This design was run with a modified .lib file in place of the original IHP SG13G2 PDK's. Gate delays, capacitances and power were changed (see the excerpt below), so these are not the results of the original IHP SG13G2. The PDK's .lef, .gds and wire RC files are unchanged.

--- src/rtl/extend_arbiter_pkg.sv ---
// Shared types, widths and helpers for the extend_arbiter block.
package extend_arb_pkg;

    typedef enum logic {EMPTY, FULL} state_t;

    localparam int unsigned OPW    = 16;
    localparam int unsigned RESW   = 32;
    localparam int unsigned MAXREQ = 8;

    typedef struct packed {
        logic        hit;
        logic [31:0] idx;
    } pick_t;

    function automatic int unsigned clog2(input int unsigned n);
        int unsigned r;
        r = 0;
        while ((32'd1 << r) < n) r = r + 1;
        return r;
    endfunction

    // First asserted request at or after ptr, wrapping modulo n.
    function automatic pick_t rr_pick(input logic [MAXREQ-1:0] req,
                                      input int unsigned ptr,
                                      input int unsigned n);
        pick_t       p;
        int unsigned idx;
        p = '0;
        for (int unsigned i = 0; i < MAXREQ; i++) begin
            idx = (ptr + i) % n;
            if (i < n && !p.hit && req[idx[2:0]]) begin
                p.hit = 1'b1;
                p.idx = idx;
            end
        end
        return p;
    endfunction

endpackage

--- src/rtl/extend_arbiter_if.sv ---
// Requester and result handshake bundle for extend_arbiter.
interface extend_arbiter_if #(
    parameter int unsigned NREQ = 4,
    parameter int unsigned IDW  = extend_arb_pkg::clog2(NREQ)
);
    logic [NREQ-1:0]    req_valid;
    logic [16*NREQ-1:0] req_a;
    logic [NREQ-1:0]    req_sext;
    logic [NREQ-1:0]    req_ready;
    logic               resp_valid;
    logic [31:0]        resp_data;
    logic [IDW-1:0]     resp_id;
    logic               resp_ready;

    modport master (
        output req_valid, req_a, req_sext, resp_ready,
        input  req_ready, resp_valid, resp_data, resp_id
    );

    modport slave (
        input  req_valid, req_a, req_sext, resp_ready,
        output req_ready, resp_valid, resp_data, resp_id
    );
endinterface

--- src/rtl/extend_arbiter_extend.sv ---
// 16 to 32-bit extension: sign-extend when sext=1, zero-extend otherwise.
module extend
    import extend_arb_pkg::*;
(
    input  logic [OPW-1:0]  a,
    input  logic            sext,
    output logic [RESW-1:0] b
);
    assign b = {{(RESW-OPW){sext & a[OPW-1]}}, a};
endmodule

--- src/rtl/extend_arbiter.sv ---
// Round-robin arbiter sharing one extend datapath among NREQ requesters.
// Optional per-requester grant counters under EXTEND_ARBITER_STATS_EN.
module extend_arbiter
    import extend_arb_pkg::*;
#(
    parameter int unsigned NREQ = 4,
    localparam int unsigned IDW = clog2(NREQ)
) (
    input  logic            clk,
    input  logic            rst,
    extend_arbiter_if.slave bus
`ifdef EXTEND_ARBITER_STATS_EN
    ,
    output logic [16*NREQ-1:0] grant_cnt
`endif
);

    state_t            state, state_nxt;
    logic [IDW-1:0]    rr_ptr, grant_idx;
    logic [MAXREQ-1:0] req_pad;
    pick_t             pick;
    logic              can_accept, take;
    logic [OPW-1:0]    sel_a;
    logic              sel_sext;
    logic [RESW-1:0]   ext_b;

    always_comb begin
        req_pad            = '0;
        req_pad[NREQ-1:0]  = bus.req_valid;
        pick               = rr_pick(req_pad, 32'(rr_ptr), NREQ);
        grant_idx          = IDW'(pick.idx);
        can_accept         = !rst && (state == EMPTY || bus.resp_ready);
        take               = can_accept && pick.hit;
        sel_a              = bus.req_a[OPW*int'(grant_idx) +: OPW];
        sel_sext           = bus.req_sext[grant_idx];
    end

    always_comb begin
        state_nxt     = state;
        bus.req_ready = '0;
        if (take) begin
            bus.req_ready[grant_idx] = 1'b1;
            state_nxt                = FULL;
        end else if (state == FULL && bus.resp_ready) begin
            state_nxt = EMPTY;
        end
    end

    always_ff @(posedge clk) begin
        if (rst) state <= EMPTY;
        else     state <= state_nxt;
    end

    extend u_extend (
        .a    (sel_a),
        .sext (sel_sext),
        .b    (ext_b)
    );

    // Data/id are only written on a grant, so a drain leaves them holding the last result.
    always_ff @(posedge clk) begin
        if (rst) begin
            bus.resp_data <= '0;
            bus.resp_id   <= '0;
            rr_ptr        <= '0;
        end else if (take) begin
            bus.resp_data <= ext_b;
            bus.resp_id   <= grant_idx;
            rr_ptr        <= (32'(grant_idx) == NREQ - 1) ? '0 : grant_idx + 1'b1;
        end
    end

    assign bus.resp_valid = (state == FULL);

`ifdef EXTEND_ARBITER_STATS_EN
    for (genvar i = 0; i < NREQ; i++) begin : g_stats
        logic [15:0] cnt;
        always_ff @(posedge clk) begin
            if (rst)
                cnt <= '0;
            else if (take && 32'(grant_idx) == i && cnt != '1)
                cnt <= cnt + 1'b1;
        end
        assign grant_cnt[16*i +: 16] = cnt;
    end
`endif

endmodule

--- src/flat_wrapper.sv ---
// flat-port wrapper written by rule: the top's interface ports become plain ports
module extend_arbiter_flat import extend_arb_pkg::*;
#(
    parameter int unsigned NREQ = 4,
    localparam int unsigned IDW = clog2(NREQ)
)
  (clk, rst, bus_req_valid, bus_req_a, bus_req_sext, bus_resp_ready, bus_req_ready, bus_resp_valid, bus_resp_data, bus_resp_id);
  extend_arbiter_if #(.NREQ(NREQ)) bus_i ();
  input  logic clk;
  input  logic rst;
  input wire logic [$bits(bus_i.req_valid)-1:0] bus_req_valid;
  input wire logic [$bits(bus_i.req_a)-1:0] bus_req_a;
  input wire logic [$bits(bus_i.req_sext)-1:0] bus_req_sext;
  input wire logic [$bits(bus_i.resp_ready)-1:0] bus_resp_ready;
  output wire logic [$bits(bus_i.req_ready)-1:0] bus_req_ready;
  output wire logic [$bits(bus_i.resp_valid)-1:0] bus_resp_valid;
  output wire logic [$bits(bus_i.resp_data)-1:0] bus_resp_data;
  output wire logic [$bits(bus_i.resp_id)-1:0] bus_resp_id;
  assign bus_i.req_valid = bus_req_valid;
  assign bus_i.req_a = bus_req_a;
  assign bus_i.req_sext = bus_req_sext;
  assign bus_i.resp_ready = bus_resp_ready;
  assign bus_req_ready = bus_i.req_ready;
  assign bus_resp_valid = bus_i.resp_valid;
  assign bus_resp_data = bus_i.resp_data;
  assign bus_resp_id = bus_i.resp_id;
  extend_arbiter #(.NREQ(NREQ)) u_core (.clk(clk), .rst(rst), .bus(bus_i));
endmodule
--- config.mk ---
export PLATFORM = ihp-sg13g2
export DESIGN_NAME = extend_arbiter_flat
export DESIGN_NICKNAME = d
export VERILOG_FILES = /design/src/rtl/extend_arbiter_pkg.sv /design/src/rtl/extend_arbiter_if.sv /design/src/rtl/extend_arbiter_extend.sv /design/src/rtl/extend_arbiter.sv /design/src/flat_wrapper.sv
export SDC_FILE = /design/constraint.sdc
export NUM_CORES = 1
export LEC_CHECK = 0
export BUFFER_PORTS_ARGS = -buffer_cell sg13g2_buf_1
export CORE_MARGIN = 18
export CORE_UTILIZATION = 50
export CTS_CLUSTER_DIAMETER = 200
export CTS_CLUSTER_SIZE = 8
export DETAILED_ROUTE_END_ITERATION = 10
export GPL_TIMING_DRIVEN = 0
export LIB_FILES = /design/modified/sg13g2_stdcell_typ_1p20V_25C.lib
export PLACE_DENSITY = 0.87
export SYNTH_ARGS = -nofsm -noshare
export SYNTH_HDL_FRONTEND = slang
export SYNTH_HIERARCHICAL = 1
export SYNTH_SLANG_ARGS = --single-unit
--- constraint.sdc ---
create_clock -name clk -period 2.2 [get_ports clk]
set_clock_uncertainty 0.2 [all_clocks]
set_input_delay 0.11 -clock clk [delete_from_list [all_inputs] [get_ports clk]]
set_output_delay 0.11 -clock clk [all_outputs]
set_load 0.03 [all_outputs]
--- ihp-sg13g2_excerpts/config.mk ---
# Excerpt of ihp-sg13g2/config.mk
# The design's config.mk overrides what is set with ?=.
export DONT_USE_CELLS += \
sg13g2_lgcp_1 \
sg13g2_sighold \
sg13g2_slgcp_1 \
sg13g2_dfrbp_2
export MIN_ROUTING_LAYER    ?= Metal2
export MAX_ROUTING_LAYER    ?= Metal5
--- ihp-sg13g2_excerpts/tech.lef ---
# Excerpt of ihp-sg13g2/lef/sg13g2_tech.lef
LAYER Metal1
  TYPE ROUTING ;
  DIRECTION HORIZONTAL ;
  PITCH 0.42 ;
  WIDTH 0.16 ;
END Metal1
LAYER Metal2
  TYPE ROUTING ;
  DIRECTION VERTICAL ;
  PITCH 0.48 ;
  WIDTH 0.20 ;
END Metal2
LAYER Metal3
  TYPE ROUTING ;
  DIRECTION HORIZONTAL ;
  PITCH 0.42 ;
  WIDTH 0.20 ;
END Metal3
LAYER Metal4
  TYPE ROUTING ;
  DIRECTION VERTICAL ;
  PITCH 0.48 ;
  WIDTH 0.20 ;
END Metal4
LAYER Metal5
  TYPE ROUTING ;
  DIRECTION HORIZONTAL ;
  PITCH 0.42 ;
  WIDTH 0.20 ;
END Metal5
# Excerpt of ihp-sg13g2/lef/sg13g2_stdcell.lef
SITE CoreSite
  CLASS CORE ;
  SIZE 0.48 BY 3.78 ;
END CoreSite
--- ihp-sg13g2_excerpts/setRC.tcl ---
# Excerpt of ihp-sg13g2/setRC.tcl
# Resistance in kohm and capacitance in pF, per um of wire. Final timing uses extracted values instead.
set_layer_rc -layer Metal2 -resistance 2.53519E-03 -capacitance 1.69121E-04
set_layer_rc -layer Metal3 -resistance 1.54329E-03 -capacitance 1.82832E-04
set_layer_rc -layer Metal4 -resistance 6.31424E-04 -capacitance 1.66454E-04
set_layer_rc -layer Metal5 -resistance 6.84051E-04 -capacitance 8.57431E-05
set_wire_rc -signal -resistance 2.07259E-03 -capacitance 1.73072E-04
set_wire_rc -clock -resistance 2.48603E-03 -capacitance 1.44812E-04
--- ihp-sg13g2_excerpts/modified/cells.lib ---
/* Modified .lib (not the original IHP SG13G2 values) */
/* An excerpt, not the whole library; the values are the modified ones that the flow read. Cells:
   for some kinds of gate, the type with the most total area after synthesis. Some cells of the
   worst setup path after synthesis are included. Some of that path's arcs have their delay table,
   with only the index points near the path's slews and loads. Where several tables fit an arc's
   edges, the slowest sets its delay; tables that set no delay on this path are left out. Further
   tables are examples, with their first few index points only. Everything else is left out. */
/* /design/modified/sg13g2_stdcell_typ_1p20V_25C.lib (modified) */
library (sg13g2_stdcell_typ_1p20V_25C) {
  delay_model : table_lookup;
  capacitive_load_unit (1,pf);
  leakage_power_unit : "1pW";
  time_unit : "1ns";
  voltage_unit : "1V";
  nom_voltage : 1.2;
  power_lut_template (POWER_7x7ds1) {
    variable_1 : input_transition_time;
    variable_2 : total_output_net_capacitance;
  }
  lu_table_template (TIMING_DELAY_7x7ds1) {
    variable_1 : input_net_transition;
    variable_2 : total_output_net_capacitance;
  }
  power_lut_template (passive_POWER_7x1ds1) {
    variable_1 : input_transition_time;
  }
  cell (sg13g2_a21oi_1) {
    area : 9.072;
    cell_leakage_power : 265.587;
    pin (Y) {
      direction : "output";
      function : "!((A1*A2)+B1)";
    }
    pin (A1) {
      direction : "input";
      capacitance : 0.00274267;
      rise_capacitance : 0.00271719;
      fall_capacitance : 0.00276815;
    }
    pin (A2) {
      direction : "input";
      capacitance : 0.00277504;
      rise_capacitance : 0.0028172;
      fall_capacitance : 0.00273288;
    }
    pin (B1) {
      direction : "input";
      capacitance : 0.00261924;
      rise_capacitance : 0.00268341;
      fall_capacitance : 0.00255509;
    }
  }
  cell (sg13g2_a22oi_1) {
    area : 10.8486;
    pin (Y) {
      direction : "output";
      function : "!((A1*A2)+(B1*B2))";
      timing () {
        related_pin : "A2";
        timing_sense : negative_unate;
        timing_type : combinational;
        when : "(A1 * B1)";
        cell_rise (TIMING_DELAY_7x7ds1) {
          index_1 ("0.0186, 0.0966, 0.174");
          index_2 ("0.001, 0.0234");
          values ( \
            "0.0890175, 0.278647", \
            "0.132584, 0.327629", \
            "0.159857, 0.368747" \
          );
        }
      }
    }
    pin (A1) {
      direction : "input";
      capacitance : 0.00282429;
      rise_capacitance : 0.00280332;
      fall_capacitance : 0.00284525;
    }
    pin (A2) {
      direction : "input";
      capacitance : 0.00281708;
      rise_capacitance : 0.00286382;
      fall_capacitance : 0.00277034;
    }
    pin (B1) {
      direction : "input";
      capacitance : 0.00276446;
      rise_capacitance : 0.0028893;
      fall_capacitance : 0.00263964;
    }
    pin (B2) {
      direction : "input";
      capacitance : 0.002744;
      rise_capacitance : 0.0028017;
      fall_capacitance : 0.00268632;
    }
  }
  cell (sg13g2_and2_1) {
    area : 9.072;
    cell_leakage_power : 232.561;
    pin (X) {
      direction : "output";
      function : "(A*B)";
      timing () {
        related_pin : "B";
        timing_sense : positive_unate;
        timing_type : combinational;
        cell_rise (TIMING_DELAY_7x7ds1) {
          index_1 ("0.0186, 0.0966");
          index_2 ("0.0234, 0.039, 0.0648");
          values ( \
            "0.150884, 0.197961, 0.275306", \
            "0.185127, 0.232265, 0.309641" \
          );
        }
      }
    }
    pin (A) {
      direction : "input";
      capacitance : 0.00294937;
      rise_capacitance : 0.00295147;
      fall_capacitance : 0.00294726;
    }
    pin (B) {
      direction : "input";
      capacitance : 0.0029419;
      rise_capacitance : 0.00300382;
      fall_capacitance : 0.00287998;
    }
  }
  cell (sg13g2_buf_1) {
    area : 7.2576;
    cell_leakage_power : 144.515;
    pin (X) {
      direction : "output";
      function : "A";
    }
    pin (A) {
      direction : "input";
      capacitance : 0.00271607;
      rise_capacitance : 0.00275128;
      fall_capacitance : 0.00268086;
    }
  }
  cell (sg13g2_buf_8) {
    area : 23.5872;
    pin (X) {
      direction : "output";
      function : "A";
      timing () {
        related_pin : "A";
        timing_sense : positive_unate;
        timing_type : combinational;
        cell_rise (TIMING_DELAY_7x7ds1) {
          index_1 ("0.0966, 0.174");
          index_2 ("0.001, 0.1872");
          values ( \
            "0.106793, 0.191172", \
            "0.134835, 0.221452" \
          );
        }
      }
    }
    pin (A) {
      direction : "input";
      capacitance : 0.0102789;
      rise_capacitance : 0.0104506;
      fall_capacitance : 0.0101073;
    }
  }
  cell (sg13g2_dfrbpq_1) {
    area : 48.9888;
    cell_leakage_power : 571.778;
    pin (Q) {
      direction : "output";
      function : "IQ";
      timing () {
        related_pin : "CLK";
        timing_sense : non_unate;
        timing_type : rising_edge;
        cell_rise (TIMING_DELAY_7x7ds1) {
          index_1 ("0.0186, 0.0966, 0.174");
          index_2 ("0.001, 0.0234");
          values ( \
            "0.226652, 0.321256", \
            "0.28113, 0.376568", \
            "0.31835, 0.413612" \
          );
        }
      }
    }
    pin (CLK) {
      direction : "input";
      capacitance : 0.00299125;
      rise_capacitance : 0.0032069;
      fall_capacitance : 0.00273967;
      internal_power () {
        rise_power (passive_POWER_7x1ds1) {
          index_1 ("0.0186, 0.0966");
          values ( \
            "0.0107154, 0.0103407" \
          );
        }
      }
    }
    pin (D) {
      direction : "input";
      capacitance : 0.00153319;
      rise_capacitance : 0.00152229;
      fall_capacitance : 0.0015441;
    }
    pin (RESET_B) {
      direction : "input";
      capacitance : 0.00549359;
      rise_capacitance : 0.00550432;
      fall_capacitance : 0.00548465;
    }
    ff (IQ,IQN) {
      clear : "RESET_B'";
      clocked_on : "CLK";
      next_state : "D";
    }
  }
  cell (sg13g2_inv_1) {
    area : 5.4432;
    cell_leakage_power : 133.567;
    pin (Y) {
      direction : "output";
      function : "!(A)";
      timing () {
        related_pin : "A";
        timing_sense : negative_unate;
        timing_type : combinational;
        cell_rise (TIMING_DELAY_7x7ds1) {
          index_1 ("0.0186, 0.0966, 0.174");
          index_2 ("0.001, 0.0234, 0.039");
          values ( \
            "0.020976, 0.0865948, 0.1307", \
            "0.0406301, 0.129927, 0.175789", \
            "0.0504485, 0.164251, 0.215462" \
          );
        }
      }
    }
    pin (A) {
      direction : "input";
      capacitance : 0.00335492;
      rise_capacitance : 0.00341546;
      fall_capacitance : 0.00329438;
    }
  }
  cell (sg13g2_mux4_1) {
    area : 38.1024;
    cell_leakage_power : 981.097;
    pin (X) {
      direction : "output";
      function : "(A0*(!S0*!S1))+(A1*(S0*!S1))+(A2*(!S0*S1))+(A3*(S0*S1))";
      timing () {
        related_pin : "S1";
        timing_sense : positive_unate;
        timing_type : combinational;
        when : "(!A1 * A3 * S0)";
        cell_rise (TIMING_DELAY_7x7ds1) {
          index_1 ("0.0186, 0.0966, 0.174");
          index_2 ("0.001, 0.0234");
          values ( \
            "0.0850686, 0.180192", \
            "0.122869, 0.218122", \
            "0.147226, 0.243855" \
          );
        }
      }
      internal_power () {
        related_pin : "S1";
        rise_power (POWER_7x7ds1) {
          index_1 ("0.0186, 0.0966, 0.174");
          index_2 ("0.001, 0.0234, 0.039");
          values ( \
            "0.00475934, 0.00495083, 0.00498008", \
            "0.00494712, 0.00517905, 0.00519428", \
            "0.00512116, 0.00529659, 0.00534267" \
          );
        }
      }
    }
    pin (A0) {
      direction : "input";
      capacitance : 0.00317194;
      rise_capacitance : 0.0032215;
      fall_capacitance : 0.00312237;
    }
    pin (A1) {
      direction : "input";
      capacitance : 0.0031461;
      rise_capacitance : 0.00319263;
      fall_capacitance : 0.00309959;
    }
    pin (A2) {
      direction : "input";
      capacitance : 0.0031704;
      rise_capacitance : 0.00321799;
      fall_capacitance : 0.0031228;
    }
    pin (A3) {
      direction : "input";
      capacitance : 0.0032408;
      rise_capacitance : 0.00328706;
      fall_capacitance : 0.00319453;
    }
    pin (S0) {
      direction : "input";
      capacitance : 0.00940361;
      rise_capacitance : 0.011207;
      fall_capacitance : 0.00760027;
    }
    pin (S1) {
      direction : "input";
      capacitance : 0.00572058;
      rise_capacitance : 0.00578356;
      fall_capacitance : 0.00565759;
    }
  }
  cell (sg13g2_nand2_1) {
    area : 7.2576;
    cell_leakage_power : 153.554;
    pin (Y) {
      direction : "output";
      function : "!(A*B)";
      timing () {
        related_pin : "A";
        timing_sense : negative_unate;
        timing_type : combinational;
        cell_fall (TIMING_DELAY_7x7ds1) {
          index_1 ("0.0186, 0.0966");
          index_2 ("0.001, 0.0234, 0.039");
          values ( \
            "0.041003, 0.168833, 0.255521", \
            "0.0719864, 0.225215, 0.313041" \
          );
        }
      }
      internal_power () {
        related_pin : "B";
        rise_power (POWER_7x7ds1) {
          index_1 ("0.0186, 0.0966");
          index_2 ("0.001, 0.0234, 0.039");
          values ( \
            "0.00140025, 0.00150616, 0.00148844", \
            "0.00129074, 0.00140844, 0.00141217" \
          );
        }
      }
    }
    pin (A) {
      direction : "input";
      capacitance : 0.00245304;
      rise_capacitance : 0.00248849;
      fall_capacitance : 0.00241759;
    }
    pin (B) {
      direction : "input";
      capacitance : 0.0025314;
      rise_capacitance : 0.00263163;
      fall_capacitance : 0.00243117;
    }
  }
  cell (sg13g2_nor2b_1) {
    area : 9.072;
    cell_leakage_power : 264.424;
    pin (Y) {
      direction : "output";
      function : "!(A+!B_N)";
      timing () {
        related_pin : "A";
        timing_sense : negative_unate;
        timing_type : combinational;
        cell_fall (TIMING_DELAY_7x7ds1) {
          index_1 ("0.0966, 0.174, 0.3294");
          index_2 ("0.001, 0.0234");
          values ( \
            "0.0465255, 0.129371", \
            "0.0588398, 0.166482", \
            "0.07426, 0.221993" \
          );
        }
      }
    }
    pin (A) {
      direction : "input";
      capacitance : 0.0032743;
      rise_capacitance : 0.00335707;
      fall_capacitance : 0.00319153;
    }
    pin (B_N) {
      direction : "input";
      capacitance : 0.00253784;
      rise_capacitance : 0.00257167;
      fall_capacitance : 0.00250403;
    }
  }
  cell (sg13g2_o21ai_1) {
    area : 9.072;
    cell_leakage_power : 265.944;
    pin (Y) {
      direction : "output";
      function : "!((A1+A2)*B1)";
      timing () {
        related_pin : "B1";
        timing_sense : negative_unate;
        timing_type : combinational;
        when : "(!A1 * A2)";
        cell_rise (TIMING_DELAY_7x7ds1) {
          index_1 ("0.0186, 0.0966, 0.174");
          index_2 ("0.001, 0.0234, 0.039");
          values ( \
            "0.0259492, 0.102824, 0.154589", \
            "0.0494921, 0.145783, 0.198674", \
            "0.0618872, 0.181616, 0.238838" \
          );
        }
      }
    }
    pin (A1) {
      direction : "input";
      capacitance : 0.00313554;
      rise_capacitance : 0.00322169;
      fall_capacitance : 0.0030494;
    }
    pin (A2) {
      direction : "input";
      capacitance : 0.00310676;
      rise_capacitance : 0.00328061;
      fall_capacitance : 0.0029329;
    }
    pin (B1) {
      direction : "input";
      capacitance : 0.00298496;
      rise_capacitance : 0.00306865;
      fall_capacitance : 0.00290127;
    }
  }
  cell (sg13g2_or2_1) {
    area : 9.072;
    cell_leakage_power : 259.663;
    pin (X) {
      direction : "output";
      function : "(A+B)";
      timing () {
        related_pin : "B";
        timing_sense : positive_unate;
        timing_type : combinational;
        cell_fall (TIMING_DELAY_7x7ds1) {
          index_1 ("0.0186, 0.0966");
          index_2 ("0.001, 0.0234");
          values ( \
            "0.10752, 0.188494", \
            "0.147471, 0.229526" \
          );
        }
      }
    }
    pin (A) {
      direction : "input";
      capacitance : 0.00271563;
      rise_capacitance : 0.00270523;
      fall_capacitance : 0.00272601;
    }
    pin (B) {
      direction : "input";
      capacitance : 0.00252683;
      rise_capacitance : 0.00258386;
      fall_capacitance : 0.0024698;
    }
  }
  cell (sg13g2_tiehi) {
    area : 7.2576;
    cell_leakage_power : 138.197;
    pin (L_HI) {
      direction : "output";
      function : "1";
    }
  }
  cell (sg13g2_xor2_1) {
    area : 14.5152;
    cell_leakage_power : 364.089;
    pin (X) {
      direction : "output";
      function : "(A^B)";
      timing () {
        related_pin : "A";
        timing_sense : non_unate;
        timing_type : combinational;
        cell_rise (TIMING_DELAY_7x7ds1) {
          index_1 ("0.0186, 0.0966, 0.174");
          index_2 ("0.001, 0.0234");
          values ( \
            "0.0763441, 0.247867", \
            "0.113541, 0.290897", \
            "0.136305, 0.327119" \
          );
        }
      }
    }
    pin (A) {
      direction : "input";
      capacitance : 0.00563036;
      rise_capacitance : 0.00569738;
      fall_capacitance : 0.00556334;
    }
    pin (B) {
      direction : "input";
      capacitance : 0.0050329;
      rise_capacitance : 0.00511243;
      fall_capacitance : 0.00495336;
    }
  }
}
Results with the modified .lib:
Yosys cells after proc, flatten, opt, wreduce, memory -nomap -nowiden:

Cells that the tools add are included.

* register bits after elaboration: 22
* bits in latches: 0
* memory bits (writable): 0
* bits in read-only memories: 0
* input port bits: 75
* output and inout bits: 39
* word-level logic and storage cells: 51
* memories kept: 0

* add/sub/neg operators: 4
* $mul: 0
* divide/modulo/power cells: 0
* $lt $le $gt $ge: 6
* eq/ne operators: 1
* shift operators: 1
* mux-type cells: 20
* bitwise gates (word level): 2
* reductions and logical operators: 13

Operators by type and width (count)
* two-way mux 33 bit: 4
* variable part select 64 x 7 -> 16 bit: 1
* less-than comparator 2 x 4 -> 1 bit, second input constant: 4
* binary-select mux 1 bit (select 2 bit): 5
* two-way mux 1 bit: 8
* logical AND 1 bit: 7
* adder 2 x 1 -> 2 bit, second input constant: 2
* adder 2 bit, second input constant: 2
* logical NOT 1 bit: 4
* two-way mux 4 bit: 1
* less-than comparator 2 x 3 -> 1 bit, second input constant: 1
* demux 1 bit (select 2 bit): 1
* == test 2 bit, second input constant: 1
* greater-or-equal comparator 2 x 1 -> 1 bit, second input constant: 1
* two-way mux 2 bit: 1
* nonzero test 2 bit: 1
* AND 1 bit: 1
* logical OR 1 bit: 1
* inverter 1 bit: 1

Logic depth before layout (Yosys ltp):

* depth in word-level cells: 17
* depth in mapped cells: 10

Cells and area by module:

The synthesis kept the hierarchy.

By module, submodules not included
* extend_arbiter: instances 1, cells an instance 205, area each 3806.6 µm², sequential area each 1812.6 µm²
* extend: instances 1, cells an instance 32, area each 234.1 µm², sequential area each 0.0 µm²

Worst setup path after synthesis:

No wires, ideal clock.

* path kind: register to register
* start: reg u_core.rr_ptr[0]
* end: reg, netlist name u_core/bus.resp_data[17]
* arrival: 1497 ps
* data required time: 1813 ps
* path slack: 316 ps
* stages on the path, launching flop included: 11
* period minus slack after synthesis: 1884 ps
* path through: dfrbpq_1 -> nor2b_1 -> or2_1 -> a22oi_1 -> buf_2 -> buf_8 -> mux4_1 -> and2_1 -> buf_1 -> nand2_1 -> o21ai_1

* elaborated cells between the ends (all ways): 26
* classes of those cells: add/sub: 3; shift: 1; mux: 14; bitwise: 1; reduce/logical: 7

RTL lines
* start: declaration: RTL line extend_arbiter.sv:19 `logic [IDW-1:0] rr_ptr, grant_idx;`
* start signal: assignment: RTL line extend_arbiter.sv:69 `rr_ptr <= (32'(grant_idx) == NREQ - 1) ? '0 : grant_idx + 1'b1;`
* branches (longest 11 deep; another with adder 2 x 1 -> 2 bit)
* two-way mux 33 bit (*): RTL line extend_arbiter_pkg.sv:31 `if (i < n && !p.hit && req[idx[2:0]]) begin`
* variable part select 64 x 7 -> 16 bit (*): RTL line extend_arbiter.sv:34 `sel_a = bus.req_a[OPW*int'(grant_idx) +: OPW];`
* via u_core.sel_a[15]: RTL line extend_arbiter.sv:23 `logic [OPW-1:0] sel_a;`
* AND 1 bit (*): RTL line extend_arbiter_extend.sv:9 `assign b = {{(RESW-OPW){sext & a[OPW-1]}}, a};`
* via u_core.ext_b[16]: RTL line extend_arbiter.sv:25 `logic [RESW-1:0] ext_b;`

Mark *: on every way through the listed nets, which the timed path passes. The select of a mux whose other input is x is not followed.
A chain may end at the register's enable or synchronous reset.

Worst setup path after layout:

* start: reg u_core.rr_ptr[0]
* end: reg, netlist name u_core/bus.resp_data[23]

* cells in the longest elaborated chain, start to end: 15
* elaborated cells between the ends (all ways): 26
* classes of those cells: add/sub: 3; shift: 1; mux: 14; bitwise: 1; reduce/logical: 7

Ends and longest elaborated chain
* branches (longest 11 deep; another with adder 2 x 1 -> 2 bit)
* two-way mux 33 bit (*): RTL line extend_arbiter_pkg.sv:31
* binary-select mux 1 bit (select 2 bit) (*): RTL line extend_arbiter.sv:35 `sel_sext = bus.req_sext[grant_idx];`
* two-way mux 1 bit (not written as such) (*): RTL line extend_arbiter.sv:35
* via u_core.sel_sext: RTL line extend_arbiter.sv:24 `logic sel_sext;`
* AND 1 bit (*): RTL line extend_arbiter_extend.sv:9
* via u_core.ext_b[16]: RTL line extend_arbiter.sv:25

Marked as above.

Cells and area after synthesis, for the excerpt's cell types:

Instances and area
* dfrbpq_1: count 37, area 1812.6 µm²
* mux4_1: count 17, area 647.7 µm²
* nand2_1: count 66, area 479.0 µm²
* o21ai_1: count 37, area 335.7 µm²
* buf_1: count 40, area 290.3 µm²
* buf_8: count 3, area 70.8 µm²
* nor2b_1: count 5, area 45.4 µm²
* a21oi_1: count 3, area 27.2 µm²
* and2_1: count 3, area 27.2 µm²
* inv_1: count 4, area 21.8 µm²
* or2_1: count 2, area 18.1 µm²
* xor2_1: count 1, area 14.5 µm²
* a22oi_1: count 1, area 10.8 µm²
* tiehi: count 1, area 7.3 µm²
* types not in the excerpt (9): count 17, area 232.2 µm²
* all cells: count 237, area 4040.6 µm²

Cell delays on the worst setup path before layout:

No wires, ideal clock.

* path kind: register to register
* launch clock arrival: 0.0000 ns

Arc by arc
* dfrbpq_1: arc CLK to Q, edges rise to rise, input transition 0.0000 ns, fanout 3, output load 0.0192 pF, arc delay 0.2904 ns, output arrival 0.2904 ns
* nor2b_1: arc A to Y, edges rise to fall, input transition 0.1262 ns, fanout 2, output load 0.0059 pF, arc delay 0.0713 ns, output arrival 0.3617 ns
* or2_1: arc B to X, edges fall to fall, input transition 0.0490 ns, fanout 1, output load 0.0028 pF, arc delay 0.1295 ns, output arrival 0.4912 ns
* a22oi_1: arc A2 to Y, edges fall to rise, input transition 0.0348 ns, fanout 1, output load 0.0032 pF, arc delay 0.1168 ns, output arrival 0.6080 ns
* buf_2: arc A to X, edges rise to rise, input transition 0.1009 ns, fanout 5, output load 0.0399 pF, arc delay 0.1772 ns, output arrival 0.7852 ns
* buf_8: arc A to X, edges rise to rise, input transition 0.1046 ns, fanout 10, output load 0.0578 pF, arc delay 0.1355 ns, output arrival 0.9207 ns
* mux4_1: arc S1 to X, edges rise to rise, input transition 0.0514 ns, fanout 2, output load 0.0058 pF, arc delay 0.1212 ns, output arrival 1.0419 ns
* and2_1: arc B to X, edges rise to rise, input transition 0.0545 ns, fanout 16, output load 0.0438 pF, arc delay 0.2280 ns, output arrival 1.2699 ns
* buf_1: arc A to X, edges rise to rise, input transition 0.2016 ns, fanout 1, output load 0.0025 pF, arc delay 0.1293 ns, output arrival 1.3993 ns
* nand2_1: arc A to Y, edges rise to fall, input transition 0.0323 ns, fanout 1, output load 0.0029 pF, arc delay 0.0577 ns, output arrival 1.4569 ns
* o21ai_1: arc B1 to Y, edges fall to rise, input transition 0.0595 ns, fanout 1, output load 0.0015 pF, arc delay 0.0403 ns, output arrival 1.4972 ns

* arrival: 1.4972 ns
* data required time: 1.8128 ns
* path slack: 0.3156 ns

Results with the modified .lib:
==> metrics.txt <==
outcome completed; slew at the pin closest to its max-slew limit between 0.2 and 0.25 ns; Core Area 7760 µm²; CTS Sinks 37; final period utilization approximately 97%; TritonRoute pass-1 iters 4; Netlist Area Pre-Place 4040 µm²; ant diodes 0; Clock Pin Slew Worst Setup and Hold Paths roughly 0.05 ns; WL Metal2 5.63 mm; total power 1.78 mW; row cnt 23; total wire length 10.2 mm; starting density of the core 52.1%; Synth warnings 5; Die Ht between 100 and 150 µm; I/O Buffers 113; Mapped Avg Cell Area between 15 and 20 µm²; Min-Delay Path Class input port to register; Worst VDD drop around 3100 µV; Clk Tree Root Cell buf_4; die width about 130 µm; maximum clock frequency about 0.47 GHz; Final ANT Viol Nets 0; well tap count 0; area grow syn2layout 38.6%; fill count 382; vias in the first global route between 2000 and 2500; Reg area 1820 µm²; fin nets 496; CTS Buf Count 9; grt ovf 0; number of I/O pins 114; Logic pwr share 26.7%; share of post-route cells with drive strength above 1 under 10%; Metal3 routed WL 4.12 mm; Critical Path AT 2.02 ns; multi-input logic area 1720 µm²; largest family of logic cells by synthesized area simple AND/OR/NAND/NOR gates; Slew Limit Headroom 90.9%; Final min period 2.14 ns; simple-gate share of the synthesized area 16.3%; Iter 0 DRT Violations 93; Tot GR Track Use approximately 9.1%; Worst Path Required 2.08 ns; GP Congestion 0.559; final setup vio count 0; Pleak 332 nW; routed len/inst 24.1 µm; main area contributors after synthesis dfrbpq_1, mux4_1, nand2_1; register area share after synthesis 44.9%; Remaining DRCs 0; PD cells 318 nW/µm²; mux share of post-synthesis cell area around 16%; Internal 1.30 mW; CTS tree built; Worst Setup Path Type register to register; vias 2138; compound-gate portion of the synthesized area under 10%; #FFs+latches synth 37; CTS max path bufs 2; Max Slew Vio Count 0; XOR/XNOR Fraction of Synth Area 0.359%; max-fanout violation count 0; Mapped Cells approximately 240; switching pwr 0.480 mW; initial antenna violation count 0; Metal4 wire len about 440 µm; Hold Fails Final Rpt 0; Max-Cap Viols 0; leading area contributor after synthesis dfrbpq_1; top cell type's share of synthesized area 44.9%; first-pass GRT wire length 15.4 mm; drt via density 5.07; synth unique cells 23; H-Tree Depth 3; largest net degree at the start of global routing 9; Net Sw Frac 26.9%; clock share of power 16.1%; fin util between 70% and 80%; HPWL Detailed just under 9 mm; die area 15800 µm²; CP Capture Type register; sequential share of power between 50% and 60%; Startpoint Class register; maximum fanout along the worst path 8; Skew-Pair Late Insertion Delay 0.27 ns
-- power groups by stage --
stage / clock network [mW] / logic [mW] / registers (mW)
final: 0.288 / 0.476 / 1.02
after global routing: 0.328 / 0.517 / 1.02
after CTS: 0.295 / 0.459 / 1.02
after detailed placement: 0 / 0.443 / 1.03
after global placement: 0 / 0.413 / 1.03
after floorplan: 0 / 0.230 / 1.10
-- metal layers --
| metal | part of all wire (%) | track usage [%] |
|---|---|---|
| Metal3 | 40 | 12.6 |
| Metal2 | 55 | 24.7 |
| Metal5 | 0 | 0 |
| Metal4 | 4.3 | 0.666 |
-- state kept, by name, indices dropped and copies added (netlist names) --
register / count
u_core/bus.resp_data: 32
u_core/bus.resp_id: 2
u_core/bus.resp_valid: 1
u_core/rr_ptr: 2
-- worst paths after layout --
check | depth (start not counted) | slack (ns) | to | startpoint
max | 13 | 0.06 | u_core/bus.resp_data[23] | u_core/rr_ptr[0]
min | 4 | 0.01 | u_core/bus.resp_valid | bus_req_valid[3]
max reg2reg | 13 | 0.06 | u_core/bus.resp_data[23] | u_core/rr_ptr[0]
min reg2reg | 2 | 0.21 | u_core/bus.resp_data[26] | u_core/bus.resp_data[26]
-- worst max-delay path, stage by stage, from the launching register on --
cell and delay (ns):
dfrbpq_2 0.32, inv_4 0.04, a221oi_1 0.22, o21ai_1 0.16, buf_8 0.15, buf_16 0.09, buf_8 0.10, mux4_1 0.14
and2_2 0.13, buf_8 0.11, buf_16 0.09, buf_1 0.08, nand2_2 0.06, o21ai_1 0.05
-- cell usage after synthesis --
cell      number
a22oi_1        1
dfrbpq_1      37
and2_1         3
inv_4          1
buf_8          3
nor3_1         3
o21ai_1       37
nand2b_1       1
buf_16         2
nor2_1         4
and3_1         1
tiehi          1
buf_2          3
xor2_1         1
nor2b_1        5
a21oi_1        3
buf_1         40
nor4_1         1
or2_1          2
inv_1          4
mux4_1        17
nand2_1       66
a221oi_1       1
-- through the flow --
step                hold WS, ns  setup slack, ns  instances  setup TNS [ns]  instance area [µm²]
detailed placement        0.121           -0.407        403           -5.45                 5250
global placement          0.127           0.0446        386               0                 5120
floorplan               -0.0155            0.316        273               0                 4300
global route             0.0285         -0.00256        422        -0.00256                 5600
CTS                     0.00932          0.00877        419               0                 5500
finish                   0.0131           0.0646        422               0                 5600
-- placed cells by master (no fill, tap or decap), drive strengths merged, types with 2 or more instances in the layout --
cell	count
nand2	66
nor2	4
buf	195
nor2b	5
dlygate4sd3	2
or2	2
inv	5
dfrbpq	37
a21oi	3
mux4	17
and2	3
nor3	3
tiehi	37
o21ai	37
-- cell families (layout without fill, tap and decap cells) --
family / after synthesis / count (layout)
AO/OA/AOI/OAI: 42 / 42
XOR/XNOR: 1 / 1
buffers and inverters: 53 / 202
flip-flops: 37 / 37
multiplexers: 17 / 17
other: 1 / 37
AND/OR/NAND/NOR: 86 / 86
-- final cells by class --
type | count | area share [%]
Sequential cell | 37 | 32.4
Timing Repair Buffer | 137 | 20.0
Clock buffer | 12 | 2.82
Inverter | 5 | 0.583
Buffer | 48 | 8.65
Multi-Input combinational cell | 146 | 30.7
Tie cell | 37 | 4.80
-- what timing repair did --
action | 4_1_cts | 5_1_grt
endpoints found under the setup margin | 27 | 22
endpoints found under the hold margin | 2 | 0
hold buffers | 2 | 0
setup buffers | 2 | 3
cloned | 0 | 0
pin swaps | 1 | 2
resized for setup | 10 | 16
Power figures use the tool's default switching activity.
